==> src/rtl/fetch_unit.sv <==
// Instruction fetch stage: requests the word at pc_q, registers the response
// for decode and steers the pc register (increment or redirect).
module fetch_unit #(
    parameter int WIDTH   = 8,
    parameter int INSTR_W = 16
) (
    input  logic               clk,
    input  logic               reset,
    input  logic [WIDTH-1:0]   pc_q,
    output logic [WIDTH-1:0]   pc_d,
    output logic               pc_en,
    input  logic               redirect_valid,
    input  logic [WIDTH-1:0]   redirect_pc,
    output logic               imem_req_valid,
    input  logic               imem_req_ready,
    output logic [WIDTH-1:0]   imem_req_addr,
    input  logic               imem_rsp_valid,
    input  logic [INSTR_W-1:0] imem_rsp_data,
    output logic               instr_valid,
    input  logic               instr_ready,
    output logic [INSTR_W-1:0] instr,
    output logic [WIDTH-1:0]   instr_pc
);

    localparam logic [2:0] S_IDLE  = 3'd0;
    localparam logic [2:0] S_REQ   = 3'd1;
    localparam logic [2:0] S_WAIT  = 3'd2;
    localparam logic [2:0] S_HOLD  = 3'd3;
    localparam logic [2:0] S_DRAIN = 3'd4;

    logic [2:0]       state;
    logic [2:0]       state_nxt;
    logic [WIDTH-1:0] addr_q;
    logic             req_fire;
    logic             rsp_take;

    assign imem_req_addr = pc_q;
    assign req_fire      = imem_req_valid && imem_req_ready;
    assign rsp_take      = (state == S_WAIT) && imem_rsp_valid && !redirect_valid;

    // PC steering and request valid; a redirect wins over everything
    always_comb begin
        pc_en          = 1'b0;
        pc_d           = pc_q + WIDTH'(1);
        imem_req_valid = 1'b0;
        if (redirect_valid) begin
            pc_en = 1'b1;
            pc_d  = redirect_pc;
        end else if (rsp_take) begin
            pc_en = 1'b1;
        end
        if (state == S_REQ && !redirect_valid) begin
            imem_req_valid = 1'b1;
        end
    end

    // Next-state selection for the single-outstanding-request FSM
    always_comb begin
        state_nxt = state;
        unique case (state)
            S_IDLE: state_nxt = S_REQ;
            S_REQ: begin
                if (!redirect_valid && req_fire) state_nxt = S_WAIT;
            end
            S_WAIT: begin
                if (redirect_valid)
                    state_nxt = imem_rsp_valid ? S_REQ : S_DRAIN;
                else if (imem_rsp_valid)
                    state_nxt = S_HOLD;
            end
            S_HOLD: begin
                if (redirect_valid || instr_ready) state_nxt = S_REQ;
            end
            S_DRAIN: begin
                // the in-flight response is dropped even if a redirect arrives with it
                if (imem_rsp_valid) state_nxt = S_REQ;
            end
            default: state_nxt = S_IDLE;
        endcase
    end

    // State register
    always_ff @(posedge clk or posedge reset) begin
        if (reset) state <= S_IDLE;
        else       state <= state_nxt;
    end

    // Request address latch and registered instruction output
    always_ff @(posedge clk or posedge reset) begin
        if (reset) begin
            addr_q      <= '0;
            instr_valid <= 1'b0;
            instr       <= '0;
            instr_pc    <= '0;
        end else begin
            if (state == S_REQ && req_fire) begin
                addr_q <= pc_q;
            end
            if (redirect_valid) begin
                instr_valid <= 1'b0;
            end else if (rsp_take) begin
                instr       <= imem_rsp_data;
                instr_pc    <= addr_q;
                instr_valid <= 1'b1;
            end else if (state == S_HOLD && instr_ready) begin
                instr_valid <= 1'b0;
            end
        end
    end

endmodule

==> config.mk <==
export PLATFORM = asap7
export DESIGN_NAME = fetch_unit
export DESIGN_NICKNAME = d
export VERILOG_FILES = /design/src/rtl/fetch_unit.sv
export SDC_FILE = /design/constraint.sdc
export NUM_CORES = 1
export LEC_CHECK = 0
export CORE_ASPECT_RATIO = 2
export CORE_MARGIN = 0.5
export CORE_UTILIZATION = 45
export CORNER = WC
export DETAILED_ROUTE_END_ITERATION = 10
export DONT_BUFFER_PORTS = 1
export PLACE_DENSITY_LB_ADDON = 0.15
export SETUP_SLACK_MARGIN = 40.0
export SYNTH_ARGS = -nofsm -noshare
export SYNTH_HDL_FRONTEND = slang
export SYNTH_SLANG_ARGS = --single-unit
==> constraint.sdc <==
# times in ps, capacitances in fF
create_clock -name clk -period 470 [get_ports clk]
set_input_delay 70.5 -clock clk [delete_from_list [all_inputs] [get_ports clk]]
set_output_delay 70.5 -clock clk [all_outputs]
set_load 1 [all_outputs]
Word-level counts from Yosys, hierarchy flattened
Cells that the tools add are included.
- flip-flop bits (word level): 36
- latch bits: 0
- memory bits (writable): 0
- ROM bits: 0
- input port bits: 38
- output and inout port bits: 43
- logic and storage cells: 42
- memories: 0
- add/subtract/negate cells: 1
- multipliers: 0
- div/mod/pow operators: 0
- $lt $le $gt $ge: 0
- equality and inequality tests: 8
- shift-type cells: 0
- muxes and demuxes: 14
- bitwise gates (word level): 1
- reductions and logical operators: 13
- operators by type and width (kind ; number):
    $mux W3 ; 6
    $pmux W3 S5 ; 1
    $add A8 B1 Y8 const B ; 1
    $mux W8 ; 1
    $logic_and A1 B1 Y1 ; 7
    $eq A3 B2 Y1 const B ; 2
    $mux W1 ; 6
    $ne A2 B2 Y1 const B ; 2
    $reduce_and A4 Y1 ; 1
    $eq A3 B1 Y1 const B ; 1
    $eq A3 B3 Y1 const B ; 1
    $logic_not A3 Y1 ; 1
    $ne A3 B3 Y1 const B ; 1
    $reduce_bool A3 Y1 ; 1
    $ne A2 B1 Y1 const B ; 1
    $reduce_and A2 Y1 ; 1
    $logic_not A1 Y1 ; 1
    $logic_or A1 B1 Y1 ; 1
    $not A1 Y1 ; 1

Logic depth before layout (Yosys ltp)
Gate-level depths: netlist of run 1.
- depth in word-level cells: 7
- gate-level depth with buffers: 7

Least setup slack after synthesis of run 1
OpenSTA, ideal clock, no wires.
- kind: reg-to-reg
- start point: register state[1]
- end point: register instr[10]
- library setup time: 34.3 ps
- arrival: 325.1 ps
- data required time: 435.7 ps
- setup slack: 110.6 ps
- stages on the path, launching flop included: 5
- path buffers: 1
- clock period less this slack: 359.4 ps
- cells stage by stage: DFFASRHQNx1 INVx1 AND5x1 BUFx2 OA21x2
- cells in the longest elaborated chain, start to end: 4
- RTL lines (what ; RTL line ; text):
    start: declaration ; 31 ; logic [2:0] state;
    start signal: assignment ; 85 ; else state <= state_nxt;
    $eq A3 B2 Y1 ; 39 ; assign rsp_take = (state == S_WAIT) && imem_rsp_valid && !redirect_valid;
    $logic_and A1 B1 Y1 (2 in series) ; 39 ;
    $reduce_and A2 Y1 (no source line) ; n/a ;
    end signal: assignment ; 102 ; instr <= imem_rsp_data;
    end: declaration ; 21 ; output logic [INSTR_W-1:0] instr,
Every way passes these cells.
A chain may end at the register's enable or synchronous reset.

Worst setup path after layout of run 1
- start point: register state[0]
- end point: register addr_q[6]
- cells in the longest elaborated chain, start to end: 5
- RTL lines (what ; RTL line ; text):
    $eq A3 B1 Y1 * ; 52, 96 ;
    $logic_and A1 B1 Y1 ; 52 ; if (state == S_REQ && !redirect_valid) begin
    $mux W1 ; 52 ;
    $logic_and A1 B1 Y1 ; 38 ; assign req_fire = imem_req_valid && imem_req_ready;
    $logic_and A1 B1 Y1 * ; 96 ; if (state == S_REQ && req_fire) begin
    end signal: assignment ; 97 ; addr_q <= pc_q;
    end: declaration ; 33 ; logic [WIDTH-1:0] addr_q;
Every way passes the cells marked *; elsewhere a longest branch is shown, timed or not.

==> results.sh, run 1 <==
export IMPL_first_pass_iters=2
export IMPL_netlist_area_leader_share_pct=48.0
export IMPL_fin_cells=329
export IMPL_cts_path_max_buffers=2
export IMPL_fp_dieH_um=12.2
export IMPL_m4_usage_pct=2.72
export IMPL_coreArea_um2=61.6
export IMPL_critPathLaunch="state[0]"
export IMPL_postLayoutCellArea_um2=32.9
export IMPL_tns_ps=0
export IMPL_cts_root_buf="BUFx4"
export IMPL_viasPerCell=5.38
export IMPL_crit_chain="BUFx2 > OR5x1 > BUFx2 > OA21x2"
export IMPL_port_buffers=0
export IMPL_die_area_um2=81.0
export IMPL_synth_seq_cells=36
export IMPL_critPathMaxFanout=14
export IMPL_die_w_um=6.62
export IMPL_wl_um=493
export IMPL_slowest_delay_ps=138
export IMPL_max_freq_mhz=2380
export IMPL_netlist_area_um2=28.4
export IMPL_busiest_layer="M3"
export IMPL_power_w=0.000281
export IMPL_postPlaceCellArea_um2=31.0
export IMPL_synth_top_area_cell="DFFASRHQNx1"
export IMPL_synthAdderAreaFrac_pct=0
export IMPL_ir_drop_uv=4660
export IMPL_gp_congestion=0.531
export IMPL_critical_path_class="register to register"
export IMPL_drive_above_1_share_pct=39.3
export IMPL_p_leak_nw=287
export IMPL_slew_headroom_pct=26.6
export IMPL_cp_top_family="simple AND/OR/NAND/NOR gates"
export IMPL_setup_ws_ps=49.7
export IMPL_grt_max_degree=37
export IMPL_critPathMostFrequentCell="BUFx2"
export IMPL_fin_skew_ps=4.51
export IMPL_via_count=1771
export IMPL_nets=284
export IMPL_synth_comb_area_leader="simple AND/OR/NAND/NOR gates"
export IMPL_hpwl_um=353
export IMPL_hold_start="imem_rsp_valid"
export IMPL_placed_cells=308
export IMPL_synth_area_top_cells="DFFASRHQNx1 (48%), OA21x2 (12%), NAND2x1 (6.2%), OR2x2 (5.2%), INVx1 (4.8%)"
export IMPL_wire_per_inst_um=1.50
export IMPL_remaining_drc_errors=0
export IMPL_grt_overflow=0
export IMPL_powerDensity_nw_per_um2=8530
export IMPL_rsz0062_at_grt="no"
export IMPL_synthCells=204
export IMPL_grt_total_usage_pct=8.00
export IMPL_startpoint_type="register"
export IMPL_io_pins=81
export IMPL_cts_tree="built"
export IMPL_ys_types=24
export IMPL_cp_num_buf_inv=2
export IMPL_area_growth_pct=15.9
export IMPL_grt_pass1_wl_um=796
export IMPL_grt_use_m2_pct=15.0
export IMPL_hp_class="input pin to register"
export IMPL_cts_buffers=5
export IMPL_arrival_ps=494
export IMPL_status="completed"
export IMPL_final_max_slew_viol_count=0
export IMPL_min_period_ps=420
export IMPL_cp_slowest_cell="OR5x1"
export IMPL_clk_latency_ps=79
export IMPL_worstMarginPinSlew_ps=235
export IMPL_hold_viol_final=0
export IMPL_period_share_pct=89.4
export IMPL_r2r_start="state[0]"
export IMPL_use_m3_pct=16.9
export IMPL_yosys_warnings=1
export IMPL_maxCapViolCount=0
export IMPL_htreeDepth=2
export IMPL_synthXorXnorAreaFrac_pct=3.95
export IMPL_critPathRequiredTime_ps=544
export IMPL_nFillCells=374
export IMPL_synth_compound_area_share_pct=18.1
export IMPL_start_util_pct=46.1
export IMPL_mostFrequentLayoutCells="DFFASRHQNx1 (36), TIEHIx1 (36), OA21x2 (34)"
export IMPL_clk_pin_slew_worst_paths_ps=32
export IMPL_yosys_area_share_simple_pct=18.6
export IMPL_first_iter_violations=49
export IMPL_syn_avg_cell_area_um2=0.139
export IMPL_diodes=0
export IMPL_cts_sink_count=36
export IMPL_preCtsSetupSlack_ps=64.3
export IMPL_drt_antenna_violating_nets=0
export IMPL_grt_pass1_vias=1824
export IMPL_cp_end_kind="register"
export IMPL_setup_viol=0
export IMPL_ys_seq_area_share_pct=48.0
export IMPL_rows=41
layout make-up:
| class | count | area [um2] | share of cell area, % |
|---|---|---|---|
| clock inverter | 1 | 0.0729 | 0.221 |
| timing repair buffer | 18 | 1.39 | 4.21 |
| tie | 36 | 1.57 | 4.78 |
| multi-input combinational | 117 | 11.5 | 35.0 |
| clock buffer | 7 | 0.860 | 2.61 |
| sequential | 36 | 13.6 | 41.5 |
| tap | 82 | 2.39 | 7.26 |
| inverter | 32 | 1.46 | 4.43 |
routing by layer:
metal / routed length [um] / share of wire, % / up-vias
M1: - / - / 682
M2: 157 / 32 / 922
M3: 251 / 51 / 120
M4: 44 / 8.9 / 47
M5: 39 / 7.9 / 0
M6: 0 / 0 / 0
M7: 0 / 0 / -
synth_stat cells:
master / number
DFFASRHQNx1: 36
OA21x2: 34
INVx1: 31
NAND2x1: 20
OR2x2: 17
BUFx2: 13
AO21x1: 12
AND2x2: 9
XOR2x2: 5
AND3x1: 4
BUFx6f: 3
AND4x1: 2
AOI21x1: 2
NOR2x1: 2
OA211x2: 2
OR3x1: 2
OR5x1: 2
XNOR2x2: 2
AND5x1: 1
AO221x1: 1
BUFx12f: 1
BUFx3: 1
INVx4: 1
TIEHIx1: 1
report_power, final:
group          switching, W  internal (W)
Clock             0.0000228     0.0000268
Combinational     0.0000456     0.0000507
Sequential        0.0000149      0.000120
Total             0.0000832      0.000197
sequential cells by signal, indices dropped and copies added (netlist names):
| register | count |
|---|---|
| addr_q | 8 |
| instr | 16 |
| instr_pc | 8 |
| instr_valid | 1 |
| state | 3 |
kinds of logic after synthesis:
| kind of cell | after synthesis |
|---|---|
| xor+xnor | 7 |
| buf+inv | 50 |
| compound gates | 51 |
| other cells | 1 |
| flops | 36 |
| simple gates | 59 |
through the flow:
stage / hold WS [ps] / util (%)
CTS: 5.76 / 53.5
detailed placement: 61.5 / 50.4
global placement: 61.9 / 50.4
global route: 7.25 / 53.5
finish: 9.36 / 53.5
floorplan: 81.1 / -
final timing paths:
| kind | cells past startpoint | slack [ps] | end |
|---|---|---|---|
| max reg2reg | 4 | 50 | addr_q[6] |
| max | 4 | 50 | addr_q[6] |
| min in group asynchronous | 1 | 21 | instr[9] |
| min reg2reg | 2 | 103 | instr_pc[6] |
| min | 2 | 9 | state[2] |
| max in group asynchronous | 1 | 402 | instr[4] |
what timing repair did:
item	in CTS	in global routing
hold buffers	11	0
setup buffers	2	0
hold endpoints to repair	10	0
setup endpoints to repair	1	0
resized for setup	0	0
(Power assumes the default switching activity.)
==> run 2, diff against run 1 <==
--- a/config.mk
+++ b/config.mk
@@ -5,7 +5,6 @@
 export SDC_FILE = /design/constraint.sdc
 export NUM_CORES = 1
 export LEC_CHECK = 0
-export CORE_ASPECT_RATIO = 2
 export CORE_MARGIN = 0.5
 export CORE_UTILIZATION = 45
 export CORNER = WC
==> results.sh, run 2 (same netlist as run 1, synthesis figures left out) <==
export IMPL_cp_slowest_cell="DFFASRHQNx1"
export IMPL_reg_top3="instr x16, addr_q x8, instr_pc x8"
export IMPL_rows=29
export IMPL_max_freq_mhz=2420
export IMPL_fin_skew_ps=7.03
export IMPL_status="completed"
export IMPL_clk_latency_ps=76
export IMPL_io_pins=81
export IMPL_drt_antenna_violating_nets=0
export IMPL_critical_path_class="register to output port"
export IMPL_hp_class="input pin to register"
export IMPL_setup_viol=0
export IMPL_nets=282
export IMPL_maxCapViolCount=0
export IMPL_viasPerCell=5.88
export IMPL_htreeDepth=2
export IMPL_powerDensity_nw_per_um2=8740
export IMPL_setup_ws_ps=55.9
export IMPL_critPathRequiredTime_ps=400
export IMPL_regMostFlops="instr"
export IMPL_final_max_slew_viol_count=0
export IMPL_wl_m3_um=202
export IMPL_grt_pass1_vias=1664
export IMPL_first_pass_iters=2
export IMPL_cts_buffers=5
export IMPL_fin_cells=303
export IMPL_grt_overflow=0
export IMPL_arrival_ps=344
export IMPL_cp_top_family="simple AND/OR/NAND/NOR gates"
export IMPL_start_util_pct=46.0
export IMPL_die_w_um=8.94
export IMPL_via_count=1781
export IMPL_grt_pass1_wl_um=746
export IMPL_period_share_pct=88.1
export IMPL_first_iter_violations=33
export IMPL_cts_path_max_buffers=2
export IMPL_grt_total_usage_pct=7.50
export IMPL_nFillCells=349
export IMPL_min_period_ps=414
export IMPL_fin_util_pct=51.9
export IMPL_rsz0062_at_grt="no"
export IMPL_cts_sink_count=36
export IMPL_cp_end_kind="output port"
export IMPL_cts_tree="built"
export IMPL_preCtsSetupSlack_ps=60.9
export IMPL_area_growth_pct=12.8
export IMPL_multi_input_area_um2=11.5
export IMPL_gp_congestion=0.516
export IMPL_clk_pin_slew_worst_paths_ps=49
export IMPL_slew_headroom_pct=26.5
export IMPL_wire_per_inst_um=1.53
export IMPL_fp_dieH_um=8.94
export IMPL_placed_cells=282
export IMPL_ir_drop_uv=2030
export IMPL_wl_m2_um=184
export IMPL_startpoint_type="register"
export IMPL_mostFrequentLayoutCells="DFFASRHQNx1 (36), TIEHIx1 (36), OA21x2 (34)"
export IMPL_hold_viol_final=0
export IMPL_tns_ps=0
export IMPL_cts_root_buf="BUFx2"
export IMPL_slowest_delay_ps=112
export IMPL_switching_power_w=0.0000826
export IMPL_power_clock_fraction_pct=18.1
export IMPL_die_area_um2=80.0
export IMPL_wl_m4_um=54
export IMPL_ff_latch_area_um2=13.6
export IMPL_hpwl_um=329
export IMPL_diodes=0
export IMPL_p_leak_nw=282
export IMPL_crit_chain="INVx1 > OR5x2 > NAND2x1"
export IMPL_largest_register_ffs=16
export IMPL_remaining_drc_errors=0
export IMPL_drive_above_1_share_pct=39.2
export IMPL_worstMarginPinSlew_ps=235
export IMPL_critPathMaxFanout=5
export IMPL_p_int_w=0.000197
export IMPL_grt_max_degree=37
export IMPL_wl_um=464
export IMPL_cp_num_buf_inv=1
export IMPL_pwr_share_seq_pct=48.0
export IMPL_port_buffers=0
export IMPL_p_sw_share_pct=29.5
export IMPL_coreArea_um2=61.7
export IMPL_power_frac_comb_pct=33.9
[run 2: cell types whose count changed in the layout (fill, tap and decap cells not counted), sizes merged]
cell  change
BUF       -1
INV       -1
[run 2: final timing paths]
check | from | end | slack, ps | cells after the start
worst max-delay path | state[2] | pc_en | 56 | 3
worst min-delay path | imem_rsp_valid | state[2] | 8 | 2
worst max register to register | state[0] | addr_q[1] | 62 | 5
worst min register to register | addr_q[0] | instr_pc[0] | 97 | 2
max in group asynchronous | reset | addr_q[2] | 398 | 1
min in group asynchronous | reset | instr[15] | 15 | 1
[run 2: repair_timing]
| action | 4_1_cts | 5_1_grt |
|---|---|---|
| hold buffers | 11 | 0 |
| endpoints found under the hold margin | 10 | 0 |
| setup buffers | 2 | 0 |
| endpoints found under the setup margin | 1 | 0 |
| resized for setup | 1 | 0 |
[run 2: metrics by stage]
| stage | hold slack [ps] | power (W) | cell area, um2 |
|---|---|---|---|
| after global routing | 2.08 | 0.000291 | 32.0 |
| final | 8.38 | 0.000280 | 32.0 |
| after global placement | 61.6 | 0.000230 | 30.1 |
| after floorplan | 81.1 | 0.000226 | 29.9 |
| after detailed placement | 61.5 | 0.000230 | 30.1 |
| after CTS | 5.07 | 0.000282 | 32.0 |
[run 2: power by group through the flow]
stage | Clock (W) | Combinational (W) | Sequential, W
global placement | 0 | 0.0000908 | 0.000139
floorplan | 0 | 0.0000908 | 0.000135
CTS | 0.0000517 | 0.0000960 | 0.000135
finish | 0.0000508 | 0.0000950 | 0.000134
detailed placement | 0 | 0.0000914 | 0.000139
global route | 0.0000537 | 0.000101 | 0.000136
[run 2: metal layers]
layer	up-vias	share of wire, %	track usage (%)
M1	678	-	-
M2	947	40	17.4
M3	117	44	13.6
M4	39	12	3.58
M5	0	4.7	2.58
M6	0	0	0
M7	-	0	0
[run 2: final cells by class]
class                   instances  share of cell area [%]
well taps                      58                    5.28
inverters                      32                    4.55
clock buffers                   8                    2.96
flip-flops and latches         36                    42.6
tie cells                      36                    4.91
repair buffers                 16                    3.69
multi-input cells             117                    36.0
==> run 3, diff against run 2 <==
--- a/config.mk
+++ b/config.mk
@@ -6,7 +6,7 @@
 export NUM_CORES = 1
 export LEC_CHECK = 0
 export CORE_MARGIN = 0.5
-export CORE_UTILIZATION = 45
+export CORE_UTILIZATION = 58
 export CORNER = WC
 export DETAILED_ROUTE_END_ITERATION = 10
 export DONT_BUFFER_PORTS = 1
==> results.sh, run 3 (same netlist as run 1, synthesis figures left out) <==
export IMPL_grt_overflow=0
export IMPL_setup_viol=0
export IMPL_powerDensity_nw_per_um2=8550
export IMPL_critPathRequiredTime_ps=400
export IMPL_cts_path_max_buffers=2
export IMPL_htreeDepth=2
export IMPL_die_area_um2=64.0
export IMPL_drt_antenna_violating_nets=0
export IMPL_port_buffers=0
export IMPL_worstMarginPinSlew_ps=245
export IMPL_diodes=0
export IMPL_reg_top3="instr x16, addr_q x8, instr_pc x8"
export IMPL_largest_register_ffs=16
export IMPL_regMostFlops="instr"
export IMPL_cts_tree="built"
export IMPL_die_w_um=8.00
export IMPL_grt_total_usage_pct=9.33
export IMPL_wl_um=468
export IMPL_p_int_w=0.000186
export IMPL_first_iter_violations=25
export IMPL_postPlaceCellArea_um2=29.8
export IMPL_power_w=0.000269
export IMPL_remaining_drc_errors=0
export IMPL_hp_class="input pin to register"
export IMPL_final_max_slew_viol_count=0
export IMPL_cts_root_buf="BUFx2"
export IMPL_startpoint_type="register"
export IMPL_arrival_ps=345
export IMPL_p_leak_nw=275
export IMPL_crit_chain="INVx1 > OR5x2 > NAND2x1"
export IMPL_first_pass_iters=3
export IMPL_nets=281
export IMPL_min_period_ps=416
export IMPL_power_clock_fraction_pct=14.1
export IMPL_cts_sink_count=36
export IMPL_cts_buffers=5
export IMPL_cp_num_buf_inv=1
export IMPL_area_growth_pct=10.7
export IMPL_max_freq_mhz=2400
export IMPL_mostFrequentLayoutCells="DFFASRHQNx1 (36), TIEHIx1 (36), OA21x2 (34)"
export IMPL_coreArea_um2=46.7
export IMPL_grt_max_degree=37
export IMPL_slew_headroom_pct=23.4
export IMPL_cp_top_family="simple AND/OR/NAND/NOR gates"
export IMPL_grt_pass1_wl_um=768
export IMPL_rsz0062_at_grt="no"
export IMPL_io_pins=81
export IMPL_slowest_delay_ps=113
export IMPL_viasPerCell=6.16
export IMPL_maxCapViolCount=0
export IMPL_clk_latency_ps=74
export IMPL_hpwl_um=341
export IMPL_grt_pass1_vias=1721
export IMPL_cp_end_kind="output port"
export IMPL_fp_dieH_um=8.00
export IMPL_via_count=1804
export IMPL_status="completed"
export IMPL_pwr_share_seq_pct=50.3
export IMPL_fin_skew_ps=6.64
export IMPL_critical_path_class="register to output port"
export IMPL_start_util_pct=60.9
export IMPL_ir_drop_uv=1570
export IMPL_cp_slowest_cell="DFFASRHQNx1"
export IMPL_period_share_pct=88.5
export IMPL_rows=25
export IMPL_postLayoutCellArea_um2=31.4
export IMPL_drive_above_1_share_pct=39.1
export IMPL_hold_viol_final=0
export IMPL_power_frac_comb_pct=35.6
export IMPL_clk_pin_slew_worst_paths_ps=46
export IMPL_tns_ps=0
export IMPL_gp_congestion=0.542
export IMPL_switching_power_w=0.0000822
export IMPL_wire_per_inst_um=1.60
export IMPL_p_sw_share_pct=30.6
export IMPL_critPathMaxFanout=5
-- run 3: cell count changes in the layout (fill, tap and decap cells not counted) --
cell and delta:
BUFx10 -1, BUFx8 -1, OR5x1 -1, OR5x2 +1
-- run 3: routing by layer --
metal / routed length [um] / GRT usage (%) / up-vias
M1: - / - / 675
M2: 164 / 20.0 / 936
M3: 216 / 17.2 / 148
M4: 55 / 4.42 / 45
M5: 33 / 4.63 / 0
M6: 0 / 0 / 0
M7: 0 / 0 / -
-- run 3: path summary, 6_finish.rpt --
check,endpoint,slack (ps),startpoint,depth (start not counted)
setup / recovery,pc_en,54,state[2],3
hold / removal,state[2],11,imem_rsp_valid,2
setup reg to reg,addr_q[0],69,state[0],4
hold reg to reg,instr_pc[5],102,addr_q[5],2
max in group asynchronous,instr_pc[3],391,reset,1
min in group asynchronous,instr[3],17,reset,1
-- run 3: power by group through the flow --
stage                     registers (W)  logic [W]  clock network [W]
after floorplan                0.000135  0.0000908                  0
final                          0.000135  0.0000957          0.0000379
after CTS                      0.000135  0.0000958          0.0000390
after detailed placement       0.000139  0.0000909                  0
after global routing           0.000137   0.000101          0.0000411
after global placement         0.000139  0.0000893                  0
-- run 3: layout make-up --
type	instances	area [um2]
clock buffers	7	0.642
fillers	267	15.2
inverters	32	1.46
multi-input cells	117	11.6
flip-flops and latches	36	13.6
well taps	50	1.46
tie cells	36	1.57
repair buffers	15	1.11
-- run 3: through the flow --
| stage | setup slack, ps | util, % | hold slack, ps | std cells |
|---|---|---|---|---|
| after CTS | 48.6 | 67.4 | 6.57 | 293 |
| final | 54.1 | 67.4 | 11.0 | 293 |
| after detailed placement | 66.4 | 63.9 | 60.5 | 273 |
| after floorplan | 111 | - | 81.1 | 239 |
| after global placement | 73.4 | 63.9 | 60.4 | 273 |
| after global routing | 41.3 | 67.4 | 2.87 | 293 |
-- run 3: repair_timing --
action / in CTS / in global routing
endpoints found under the setup margin: 1 / 5
pin swaps: 1 / 0
endpoints found under the hold margin: 10 / 0
gates resized for setup: 1 / 1
setup buffers: 2 / 0
hold buffers: 11 / 0
